**config.mk**
```make
export PLATFORM = ihp-sg13g2
export DESIGN_NAME = stall_sequencer
export DESIGN_NICKNAME = d
export VERILOG_FILES = /design/src/rtl/stall_sequencer.sv
export SDC_FILE = /design/constraint.sdc
export NUM_CORES = 1
export LEC_CHECK = 0
export BUFFER_PORTS_ARGS = -buffer_cell sg13g2_buf_2
export CORE_ASPECT_RATIO = 1.25
export CORE_MARGIN = 20
export CORE_UTILIZATION = 35
export DETAILED_ROUTE_END_ITERATION = 7
export GPL_TIMING_DRIVEN = 0
export SYNTH_ARGS = -nofsm -noshare
export SYNTH_HDL_FRONTEND = slang
export SYNTH_SLANG_ARGS = --single-unit
```
**constraint.sdc**
```tcl
create_clock -name CLK -period 1.3 [get_ports CLK]
set_input_delay 0.195 -clock CLK [delete_from_list [all_inputs] [get_ports CLK]]
set_output_delay 0.195 -clock CLK [all_outputs]
set_load 0.01 [all_outputs]
```
**src/rtl/stall_sequencer.sv**
```systemverilog
// stall_sequencer: pipeline stall control for syscall / LL/SC-flush service.
// Freezes fetch, drains DRAIN_CYCLES bubbles into EXE, then requests service
// from the simulator and waits for its acknowledge before releasing the pipe.
// Optional watchdog on the service wait is enabled by defining the macro
// STALL_SEQ_TIMEOUT_EN; without it SERVICE waits indefinitely.
module stall_sequencer #(
    parameter int unsigned DRAIN_CYCLES   = 3,
    parameter int unsigned TIMEOUT_CYCLES = 255
) (
    input  logic        CLK,
    input  logic        RESET,
    input  logic        SYSCALL_IN,
    input  logic        LLSC_IN,
    input  logic        MEM_FREEZE_IN,
    input  logic        SIM_ACK_IN,
    output logic        FREEZE_IF_OUT,
    output logic        FREEZE_ID_OUT,
    output logic        BUBBLE_ID_OUT,
    output logic        SYS_OUT,
    output logic [15:0] SYSCALL_COUNT_OUT,
    output logic        TIMEOUT_ERR_OUT
);

    localparam logic [1:0] ST_IDLE    = 2'd0;
    localparam logic [1:0] ST_DRAIN   = 2'd1;
    localparam logic [1:0] ST_SERVICE = 2'd2;
    localparam logic [1:0] ST_RELEASE = 2'd3;

    // Drain counter counts down to zero, so the last drain cycle sees 0.
    localparam logic [2:0] DRAIN_LOAD = 3'(DRAIN_CYCLES - 1);

    logic [1:0]  state_q, state_d;
    logic [2:0]  drain_cnt_q, drain_cnt_d;
    logic        llsc_q, llsc_d;
    logic [15:0] sys_cnt_q, sys_cnt_d;
    logic        wdog_expire;

    logic in_idle, in_drain, in_service;
    assign in_idle    = (state_q == ST_IDLE);
    assign in_drain   = (state_q == ST_DRAIN);
    assign in_service = (state_q == ST_SERVICE);

`ifdef STALL_SEQ_TIMEOUT_EN
    localparam logic [7:0] WDOG_LAST = 8'(TIMEOUT_CYCLES - 1);

    logic [7:0] wdog_q, wdog_d;
    logic       err_q, err_d;

    // Expiry only counts as an error when nothing else is ending the service.
    assign wdog_expire = in_service && (wdog_q == WDOG_LAST) && !SIM_ACK_IN && !llsc_q;

    // Watchdog counts unfrozen SERVICE cycles; cleared in every other state.
    always_comb begin
        wdog_d = wdog_q;
        err_d  = err_q;
        if (!MEM_FREEZE_IN) begin
            if (in_service) begin
                wdog_d = wdog_q + 8'd1;
                if (wdog_expire) err_d = 1'b1;
            end else begin
                wdog_d = 8'd0;
            end
        end
    end

    // Watchdog and sticky error registers.
    always_ff @(posedge CLK or negedge RESET) begin
        if (!RESET) begin
            wdog_q <= 8'd0;
            err_q  <= 1'b0;
        end else begin
            wdog_q <= wdog_d;
            err_q  <= err_d;
        end
    end

    assign TIMEOUT_ERR_OUT = err_q;
`else
    assign wdog_expire     = 1'b0;
    assign TIMEOUT_ERR_OUT = 1'b0;
`endif

    // Next-state logic; a MEM freeze holds everything in place.
    always_comb begin
        state_d     = state_q;
        drain_cnt_d = drain_cnt_q;
        llsc_d      = llsc_q;
        sys_cnt_d   = sys_cnt_q;
        if (!MEM_FREEZE_IN) begin
            case (state_q)
                ST_IDLE: begin
                    if (SYSCALL_IN) begin
                        state_d     = ST_DRAIN;
                        drain_cnt_d = DRAIN_LOAD;
                    end
                end
                ST_DRAIN: begin
                    if (drain_cnt_q == 3'd0) begin
                        state_d = ST_SERVICE;
                        llsc_d  = LLSC_IN;
                    end else begin
                        drain_cnt_d = drain_cnt_q - 3'd1;
                    end
                end
                ST_SERVICE: begin
                    // LL/SC flushes need no simulator, so they leave at once.
                    if (SIM_ACK_IN || llsc_q || wdog_expire) begin
                        state_d   = ST_RELEASE;
                        sys_cnt_d = sys_cnt_q + 16'd1;
                    end
                end
                ST_RELEASE: begin
                    // One cycle for ID to advance past the serviced syscall.
                    state_d = ST_IDLE;
                end
                default: state_d = ST_IDLE;
            endcase
        end
    end

    // State, drain counter, LL/SC latch and service counter registers.
    always_ff @(posedge CLK or negedge RESET) begin
        if (!RESET) begin
            state_q     <= ST_IDLE;
            drain_cnt_q <= 3'd0;
            llsc_q      <= 1'b0;
            sys_cnt_q   <= 16'd0;
        end else begin
            state_q     <= state_d;
            drain_cnt_q <= drain_cnt_d;
            llsc_q      <= llsc_d;
            sys_cnt_q   <= sys_cnt_d;
        end
    end

    assign FREEZE_IF_OUT     = MEM_FREEZE_IN | (in_idle & SYSCALL_IN) | in_drain | in_service;
    assign FREEZE_ID_OUT     = MEM_FREEZE_IN | in_drain | in_service;
    assign BUBBLE_ID_OUT     = in_drain | in_service;
    assign SYS_OUT           = in_service & ~llsc_q;
    assign SYSCALL_COUNT_OUT = sys_cnt_q;

endmodule

```
==> impl_metrics.yaml, run 1 <==
hold_path:
  whs_path_depth: 2
  hold_path_class: "in2reg"
  min_from: "LLSC_IN"
place:
  dp_hpwl_um: 2661
  numPortBuffers: 25
  dp_cells: 139
  pre_cts_ws_ns: 0.05998
  place_congestion: 0.5228
sta:
  relSlewSlack: 0.8965
  fmax_mhz: 822.7
  drv_fanout: 0
  period_share: 0.9350
  setup_viol: 0
  tightest_slew_ns: 0.2595
  tns_ns: 0
  timing.final.ws_setup_ns: 0.08452
  rsz0062_at_grt: "false"
  skew_ns: 0.003967
  period_minus_slack_ns: 1.215
  finalMaxSlewViolations: 0
  hold_violations: 0
  hold_ws_ns: 0.1966
route:
  drcViolationCount: 0
  first_pass_iters: 4
  drt_iter0_drc: 42
  wl_per_cell_um: 23.34
  num_vias: 866
  wl_um: 3501
  drtAntennaViolNets: 0
  via_per_inst: 5.773
yosys:
  synth-seq-area-share: 0.5500
  synth.top_cell.area_share: 0.5500
  synth-seq-cells: 22
  synth_cell_type_count: 25
  synth_area_leaders: "dfrbpq_1 (55%), xor2_1 (8.9%), nor3_1 (4.6%)"
  yosysWarnings: 1
  synth_area_leader_cell: "dfrbpq_1"
  syn-cell-area_um2: 1960
  syn-num-nets: 114
  syn_area_per_cell_um2: 18.14
  syn_inst: 108
critical_path:
  cp_slowest_stage_delay_ns: 0.25
  worstPathRequired_ns: 1.37
  worst-setup-path-type: "reg2reg"
  r2r.worst_path.cells: 7
  slowest_stage: "or4_1"
  crit_path_cell_trace: "buf_8 > nand2b_2 > or4_1 > buf_4 > buf_2 > nor3_1 > xor2_1"
  r2r_start: "state_q[1]"
  critPathCaptureType: "register"
  cp_max_fo: 8
  critPathLaunch: "state_q[1]"
  critPathLaunchType: "register"
  critical_path_arrival_ns: 1.28
finish:
  filler_cell_count: 329
  stdcell_count: 150
  area_growth_pct: 20.00
  antenna_cells: 0
  fin_nets: 156
  drive_above_1_share: 0.2333
power_and_ir_drop:
  powerDensity_nw_per_um2: 770.9
  vdd_drop_max_mv: 6.261
  p_leak_nw: 192.4
global_route:
  gr-total-overflow: 0
  grt_pass1_vias: 892
  antenna_found_initial: 0
  grt_pass1_wl_um: 5544
  grt_use_total: 0.03916
  grt_max_degree: 9
floorplan:
  num_rows: 21
  tap-cell-count: 0
  core_um2: 5296
  dieHeight_um: 123.7
  io_pins: 27
  die_area_um2: 13220
  start_util: 0.3700
  die_w_um: 106.9
flow_run:
  maxCapViolations: 0
clocking:
  clock_path_buffers: 2
  clk_latency_ns: 0.19
  numCtsBuffers: 5
  h-tree-depth: 2
  clock-sinks: 22
  clkTransAtPathRegs_ns: 0.04
  cts-root-buf: "buf_4"
  cts_tree: "built"
status:
  status: "completed"
## cell type report
type                    instances  area [µm²]  area share
repair buffers                 35       308.4      0.1312
multi-input cells              72       772.9      0.3287
clock buffers                   5       72.58     0.03086
inverters                       9       48.99     0.02083
clock inverters                 2       10.89    0.004630
tie cells                       1       7.258    0.003086
flip-flops and latches         22        1078      0.4583
plain buffers                   4       52.62     0.02238
## power breakdown
| part | total, mW | internal, mW | switching (mW) |
|---|---|---|---|
| registers | 1.15 | 1.07 | 0.0760 |
| logic | 0.374 | 0.190 | 0.184 |
| clock network | 0.291 | 0.146 | 0.145 |
## logic make-up after synthesis
| group | Yosys count | synth area share |
|---|---|---|
| AOI/OAI and AO/OA | 11 | 0.05278 |
| xor gates and xnor gates | 17 | 0.1259 |
| buffers and inverters | 13 | 0.05185 |
| DFF | 22 | 0.5500 |
| muxes | 2 | 0.01852 |
| other | 1 | 0.003704 |
| and+or+nand+nor | 42 | 0.1972 |
## worst paths after layout
path | endpoint | slack, ns
worst min-delay path | llsc_q | 0.20
max in group asynchronous | SYSCALL_COUNT_OUT[7] | 0.73
worst max register to register | SYSCALL_COUNT_OUT[10] | 0.08
min in group asynchronous | drain_cnt_q[2] | 0.27
worst max-delay path | SYSCALL_COUNT_OUT[10] | 0.08
worst min register to register | SYSCALL_COUNT_OUT[15] | 0.28
## layout by cell type (no fill, tap or decap)
master and n:
nand3_1 3, a21oi_1 3, and3_1 1, nor4_1 2
dfrbpq_1 22, o21ai_1 7, inv_1 11, and4_1 2
nand3b_1 1, buf_1 10, xnor2_1 5, nand2b_1 1
nor2_1 8, nand2_1 9, nor3_1 10, nand4_1 2
mux2_1 2, or4_1 1, a21o_1 1, xor2_1 12
tielo 1, and2_1 1, buf_4 7, buf_8 1
nand2b_2 1, buf_2 26
## per-stage QoR
step,util,area [µm²],power [mW]
2_1_floorplan,-,1960,1.377
3_3_place_gp,0.4128,2186,1.505
3_5_place_dp,0.4210,2230,1.537
4_1_cts,0.4368,2313,1.835
5_1_grt,0.4440,2351,1.908
6_report,0.4440,2351,1.813
## synthesized netlist by cell type
cell      count
nor2_1        8
xor2_1       12
dfrbpq_1     22
and4_1        2
nand2b_2      1
inv_1         9
nor3_1       10
nand3_1       3
mux2_1        2
nand2_1       9
nor4_1        2
o21ai_1       7
and2_1        1
and3_1        1
nand4_1       2
a21oi_1       3
buf_1         2
nand2b_1      1
tielo         1
nand3b_1      1
a21o_1        1
or4_1         1
buf_8         1
xnor2_1       5
buf_4         1
## routing by layer
layer | track usage | wire length [µm]
Metal4 | 0 | 23
Metal5 | 0 | 0
Metal3 | 0.06599 | 1615
Metal2 | 0.09304 | 1861
## worst max-delay path: cells and delay by family (launching register included)
family                 cells  cell delay, ns
AND/OR/NAND/NOR            3            0.47
buffers and inverters      3            0.30
flip-flops                 1            0.19
XOR/XNOR                   1            0.13
## state kept, by name, summed over array words and instances (netlist names)
signal             flops
SYSCALL_COUNT_OUT     16
llsc_q                 1
state_q                2
drain_cnt_q            3
## timing repair
item | CTS | global route
hold buffers | 0 | 0
setup endpoints to repair | 0 | 7
setup buffers | 0 | 4
gates resized for setup | 0 | 1
(Power assumes the default switching activity.)
==> inputs of run 2 (changes only) <==
--- a/config.mk
+++ b/config.mk
@@ -5,6 +5,7 @@
 export SDC_FILE = /design/constraint.sdc
 export NUM_CORES = 1
 export LEC_CHECK = 0
+export ABC_AREA = 1
 export BUFFER_PORTS_ARGS = -buffer_cell sg13g2_buf_2
 export CORE_ASPECT_RATIO = 1.25
 export CORE_MARGIN = 20
==> run 2 against run 1 <==
Net effect: sequential share of layout area decreased by 1.3 points; clock skew fell by 0.00079 ns; routed wire length up 2.5%; die area shrank 0.30%; fmax down 4.7%; clock-buffer cell count rose by 1; hold slack barely moved; combinational power is 35% higher; setup slack got worse by 0.060 ns; design area grew 4.2%; largest power group unchanged; highest routed layer unchanged.
==> impl_metrics.yaml, run 2 <==
yosys:
  syn_area_per_cell_um2: 16.67
  syn-num-nets: 123
  synth_cell_type_count: 24
  synth_area_leader_cell: "dfrbpq_1"
  syn-cell-area_um2: 1950
  synth_area_leaders: "dfrbpq_1 (55%), inv_1 (5.3%), xnor2_1 (4.5%)"
  synth-seq-cells: 22
  yosysWarnings: 1
  syn_inst: 117
  synth-seq-area-share: 0.5526
  yosysMostFrequentCell: "dfrbpq_1"
  yosys-top-cells-count: "dfrbpq_1 (22), inv_1 (19), nor2_1 (10), nand2_1 (8)"
  ys.flop_type: "dfrbpq_1"
  synth.top_cell.area_share: 0.5526
sta:
  skew_ns: 0.003180
  finalMaxSlewViolations: 0
  hold_ws_ns: 0.1964
  relSlewSlack: 0.9082
  rsz0062_at_grt: "true"
  fmax_mhz: 783.8
  period_minus_slack_ns: 1.276
  period_share: 0.9814
  drv_fanout: 0
  hold_violations: 0
  tightest_slew_ns: 0.2301
  setup_viol: 0
finish:
  area_growth_pct: 25.67
  largest_reg_flops: 16
  utilization: 0.4662
  fin_nets: 176
  layout_commonest_cell: "buf_2"
  antenna_cells: 0
  final_area_um2: 2451
  final_cell_mix: "buf_2 (27), inv_1 (21), buf_1 (20), dfrbpq_1 (15), nor2_1 (10)"
  drive_above_1_share: 0.2924
route:
  via_per_inst: 5.111
  wl_um: 3588
  drtAntennaViolNets: 0
  drcViolationCount: 0
  wl_per_cell_um: 20.98
  num_vias: 874
  first_pass_iters: 4
  drt_iter0_drc: 24
power_and_ir_drop:
  seqPwrFrac: 0.596
  switchingPower_uw: 482.8
  vdd_drop_max_mv: 5.815
  p_leak_nw: 182.9
  design_power_total_mw: 1.999
  p_int_mw: 1.516
  combPwrFrac: 0.252
  clkPwrFrac: 0.152
  p_sw_frac: 0.2415
  powerDensity_nw_per_um2: 815.6
place:
  dp_hpwl_um: 2729
  numPortBuffers: 25
  placed_cell_area_um2: 2205
  place_congestion: 0.5239
global_route:
  gr-total-overflow: 0
  antenna_found_initial: 0
  use_metal3: 0.06510
  grt.busiest_layer: "Metal2"
  metal2_usage: 0.1016
  grtUsagemetal4: 0
  grt_max_degree: 9
  grt_pass1_vias: 925
  grt_use_total: 0.04081
  grt_pass1_wl_um: 5745
clocking:
  clock_path_buffers: 2
  clock-sinks: 22
  cts_tree: "built"
  h-tree-depth: 2
  numCtsBuffers: 5
  clkTransAtPathRegs_ns: 0.04
  cts-root-buf: "buf_4"
  clk_latency_ns: 0.19
floorplan:
  dieHeight_um: 123.5
  die_w_um: 106.8
  die_area_um2: 13180
  core_um2: 5258
  num_rows: 21
  tap-cell-count: 0
  io_pins: 27
  start_util: 0.3709
flow_run:
  maxCapViolations: 0
critical_path:
  critPathLaunchType: "register"
  critPathCaptureType: "register"
  worstPathRequired_ns: 1.37
  cp_max_fo: 4
  worst-setup-path-type: "reg2reg"
  regToRegSetupSlack_ns: 0.02
  critical_path_arrival_ns: 1.35
status:
  status: "completed"
hold_path:
  hold_path_class: "in2reg"
[run 2: cell types whose count changed in the layout (fill, tap and decap cells not counted), sizes merged, moves of 4 or more]
cell,change
a21oi,+4
buf,+9
inv,+11
nor2b,+7
o21ai,-4
xor2,-8
[run 2: power groups by stage]
stage          logic (mW)  clock network, mW  registers (mW)
2_1_floorplan       0.249                  0            1.21
3_3_place_gp        0.400                  0            1.22
3_5_place_dp        0.418                  0            1.22
4_1_cts             0.467              0.317            1.20
5_1_grt             0.569              0.344            1.20
6_report            0.505              0.303            1.19
[run 2: final timing paths]
path                                              end           start  depth (start not counted)
max in group asynchronous       SYSCALL_COUNT_OUT[13]           RESET                          3
worst max-delay path            SYSCALL_COUNT_OUT[15]      state_q[1]                         11
min in group asynchronous        SYSCALL_COUNT_OUT[8]           RESET                          2
worst max register to register  SYSCALL_COUNT_OUT[15]      state_q[1]                         11
worst min register to register         drain_cnt_q[2]  drain_cnt_q[2]                          1
worst min-delay path                           llsc_q         LLSC_IN                          2
[run 2: timing repair]
| action | CTS | global route |
|---|---|---|
| setup endpoints to repair | 6 | 7 |
| setup buffers | 16 | 7 |
| pin swaps | 8 | 2 |
| hold buffers | 0 | 0 |
| endpoints found under the hold margin | 0 | 0 |
| resized for setup | 4 | 4 |
[run 2: cell families after synthesis]
group | after synthesis | synth area share
AOI/OAI and AO/OA | 13 | 0.06510
xor gates and xnor gates | 10 | 0.07442
muxes | 1 | 0.009303
DFF | 22 | 0.5526
other | 1 | 0.003721
buffers and inverters | 21 | 0.06233
and+or+nand+nor | 49 | 0.2326
[run 2: cell type report]
type	instances	area, µm²
Timing Repair Buffer	46	390.1
Clock inverter	2	10.89
Fill cell	336	2807
Buffer	1	7.258
Sequential cell	22	1090
Clock buffer	6	79.83
Multi-Input combinational cell	73	751.2
Inverter	20	114.3
Tie cell	1	7.258
[run 2: worst max-delay path, cell delays in order, from the launching register on]
cell and delay, ns:
dfrbpq_2 0.21, inv_4 0.03, nor3_2 0.07, nand2_2 0.07
nor3_2 0.09, nand4_1 0.16, nor3_2 0.15, nand3_1 0.11
buf_4 0.11, nor3_2 0.07, nor2b_1 0.05, nor2_1 0.05
[run 2: metal layers]
metal   wire [µm]  up-vias
Metal5          0        -
Metal1          -      498
Metal2       1980      363
Metal4         56        0
Metal3       1552       13
[run 2: metrics by stage]
step | TNS (ns) | setup slack [ns] | cells
6_report | 0 | 0.02420 | 171
3_5_place_dp | -1.601 | -0.4118 | 145
4_1_cts | -0.04692 | -0.04692 | 169
5_1_grt | -0.2720 | -0.1087 | 171
3_3_place_gp | -1.311 | -0.3483 | 142
2_1_floorplan | -0.1823 | -0.09023 | 117
==> inputs of run 3 (changes only) <==
--- a/config.mk
+++ b/config.mk
@@ -12,6 +12,8 @@
 export CORE_UTILIZATION = 35
 export DETAILED_ROUTE_END_ITERATION = 7
 export GPL_TIMING_DRIVEN = 0
+export SETUP_SLACK_MARGIN = 0.3
 export SYNTH_ARGS = -nofsm -noshare
 export SYNTH_HDL_FRONTEND = slang
 export SYNTH_SLANG_ARGS = --single-unit
+export TNS_END_PERCENT = 100
==> run 3 against run 2 <==
Net effect: combinational power increased by 36%; die area unchanged; design area increased by 7.7%; non-clock buffer count increased by 10; power increased by 9.3%; setup slack got worse by 0.0042 ns; critical path depth decreased by 1; hold slack improved by 0.0022 ns; sequential cell count unchanged; critical path type unchanged; critical endpoint unchanged; largest cell class unchanged; largest power group unchanged; highest routed layer unchanged.
==> impl_metrics.yaml, run 3 (synthesis results as in run 2) <==
status:
  status: "completed"
sta:
  fmax_mhz: 781.2
  period_minus_slack_ns: 1.280
  drv_fanout: 0
  hold_violations: 0
  tns_ns: 0
  setup_viol: 0
  relSlewSlack: 0.9038
  timing.final.ws_setup_ns: 0.01998
  skew_ns: 0.003999
  rsz0062_at_grt: "true"
  finalMaxSlewViolations: 0
  tightest_slew_ns: 0.2412
  period_share: 0.9846
power_and_ir_drop:
  p_int_mw: 1.616
  powerDensity_nw_per_um2: 827.6
  clkPwrFrac: 0.137
  vdd_drop_max_mv: 14.79
  p_leak_nw: 180.0
  combPwrFrac: 0.315
  seqPwrFrac: 0.548
  p_sw_frac: 0.2605
  switchingPower_uw: 569.1
  design_power_total_mw: 2.185
global_route:
  grt_use_total: 0.04049
  metal2_usage: 0.1077
  use_metal3: 0.05916
  antenna_found_initial: 0
  grtUsagemetal4: 0
  grt_pass1_wl_um: 5745
  grt_pass1_vias: 933
  grt_max_degree: 9
  gr-total-overflow: 0
  grt.busiest_layer: "Metal2"
route:
  wl_metal4_um: 86
  wl_metal3_um: 1538
  wl_um: 3983
  drcViolationCount: 0
  drt_iter0_drc: 91
  drtAntennaViolNets: 0
  via_per_inst: 5.337
  metal2Wirelength_um: 2359
  first_pass_iters: 4
  num_vias: 966
  wl_per_cell_um: 22.01
finish:
  layout_commonest_cell: "buf_2"
  utilization: 0.5021
  antenna_cells: 0
  final_area_um2: 2640
  largest_reg_flops: 16
  area_growth_pct: 35.35
  drive_above_1_share: 0.4144
  fin_nets: 186
  final_cell_mix: "buf_2 (29), buf_1 (27), dfrbpq_1 (15), inv_1 (15)"
critical_path:
  slowest_stage: "dfrbpq_2"
  critPathLaunchType: "register"
  cp_top_family: "simple AND/OR/NAND/NOR gates"
  critical_path_arrival_ns: 1.35
  crit_top_cell: "nor3_2"
  cp_max_fo: 4
  critPathCaptureType: "register"
  regToRegSetupSlack_ns: 0.02
  crit_path_cell_trace: "nand2_2 > nor2_2 > inv_1 > nor3_2 > nand4_1 > nor3_2 > nand3_1 > nor3_2 > nor2b_1 > nor2_1"
  worst-setup-path-type: "reg2reg"
  critPathBufInv: 1
  cp_slowest_stage_delay_ns: 0.20
  worstPathRequired_ns: 1.37
place:
  pre_cts_ws_ns: -0.3704
  placed_cell_area_um2: 2217
  numPortBuffers: 25
  place_congestion: 0.5032
  dp_hpwl_um: 2628
floorplan:
  core_um2: 5258
  dieHeight_um: 123.5
  die_w_um: 106.8
  start_util: 0.3709
  tap-cell-count: 0
  io_pins: 27
  num_rows: 21
  die_area_um2: 13180
clocking:
  cts-root-buf: "buf_4"
  cts_tree: "built"
  clk_latency_ns: 0.19
  h-tree-depth: 2
  clock_path_buffers: 2
  clock-sinks: 22
  clkTransAtPathRegs_ns: 0.04
  numCtsBuffers: 5
hold_path:
  hold_path_class: "in2reg"
flow_run:
  maxCapViolations: 0
run 3: cell types whose count changed in the layout (fill, tap and decap cells not counted), sizes merged:
cell	change
buf	+10
run 3: layout make-up:
class,instances,area (µm²)
fillers,303,2618
flip-flops and latches,22,1090
multi-input cells,73,823.7
repair buffers,56,491.7
inverters,20,128.8
clock buffers,6,79.83
clock inverters,2,10.89
plain buffers,1,7.258
tie cells,1,7.258
run 3: power by group through the flow:
stage / Clock, mW / Sequential (mW) / Combinational [mW]
floorplan: 0 / 1.22 / 0.249
global placement: 0 / 1.22 / 0.402
detailed placement: 0 / 1.23 / 0.414
CTS: 0.309 / 1.19 / 0.509
global route: 0.335 / 1.20 / 0.746
finish: 0.300 / 1.20 / 0.688
run 3: path summary, 6_finish.rpt:
path | startpoint | endpoint | cells after the start
max in group asynchronous | RESET | SYSCALL_COUNT_OUT[11] | 3
min in group asynchronous | RESET | drain_cnt_q[0] | 2
min reg2reg | drain_cnt_q[2] | drain_cnt_q[2] | 1
max | SYSCALL_COUNT_OUT[1] | SYSCALL_COUNT_OUT[15] | 10
min | LLSC_IN | llsc_q | 2
max reg2reg | SYSCALL_COUNT_OUT[1] | SYSCALL_COUNT_OUT[15] | 10
run 3: routing by layer:
metal   part of all wire  vias up
Metal2              0.59      430
Metal3              0.39       20
Metal5                 0        -
Metal4             0.022        0
Metal1                 -      516
run 3: repair_timing:
| item | 4_1_cts | 5_1_grt |
|---|---|---|
| gates resized for setup | 3 | 29 |
| cloned | 0 | 0 |
| endpoints found under the setup margin | 12 | 22 |
| endpoints found under the hold margin | 0 | 0 |
| pin swaps | 6 | 9 |
| hold buffers | 0 | 0 |
| setup buffers | 16 | 12 |
run 3: metrics by stage:
step / hold WS (ns) / std cells
after global routing: 0.1914 / 181
after CTS: 0.1948 / 169
after floorplan: 0.2577 / 117
after global placement: 0.2681 / 142
final: 0.1985 / 181
after detailed placement: 0.2798 / 145
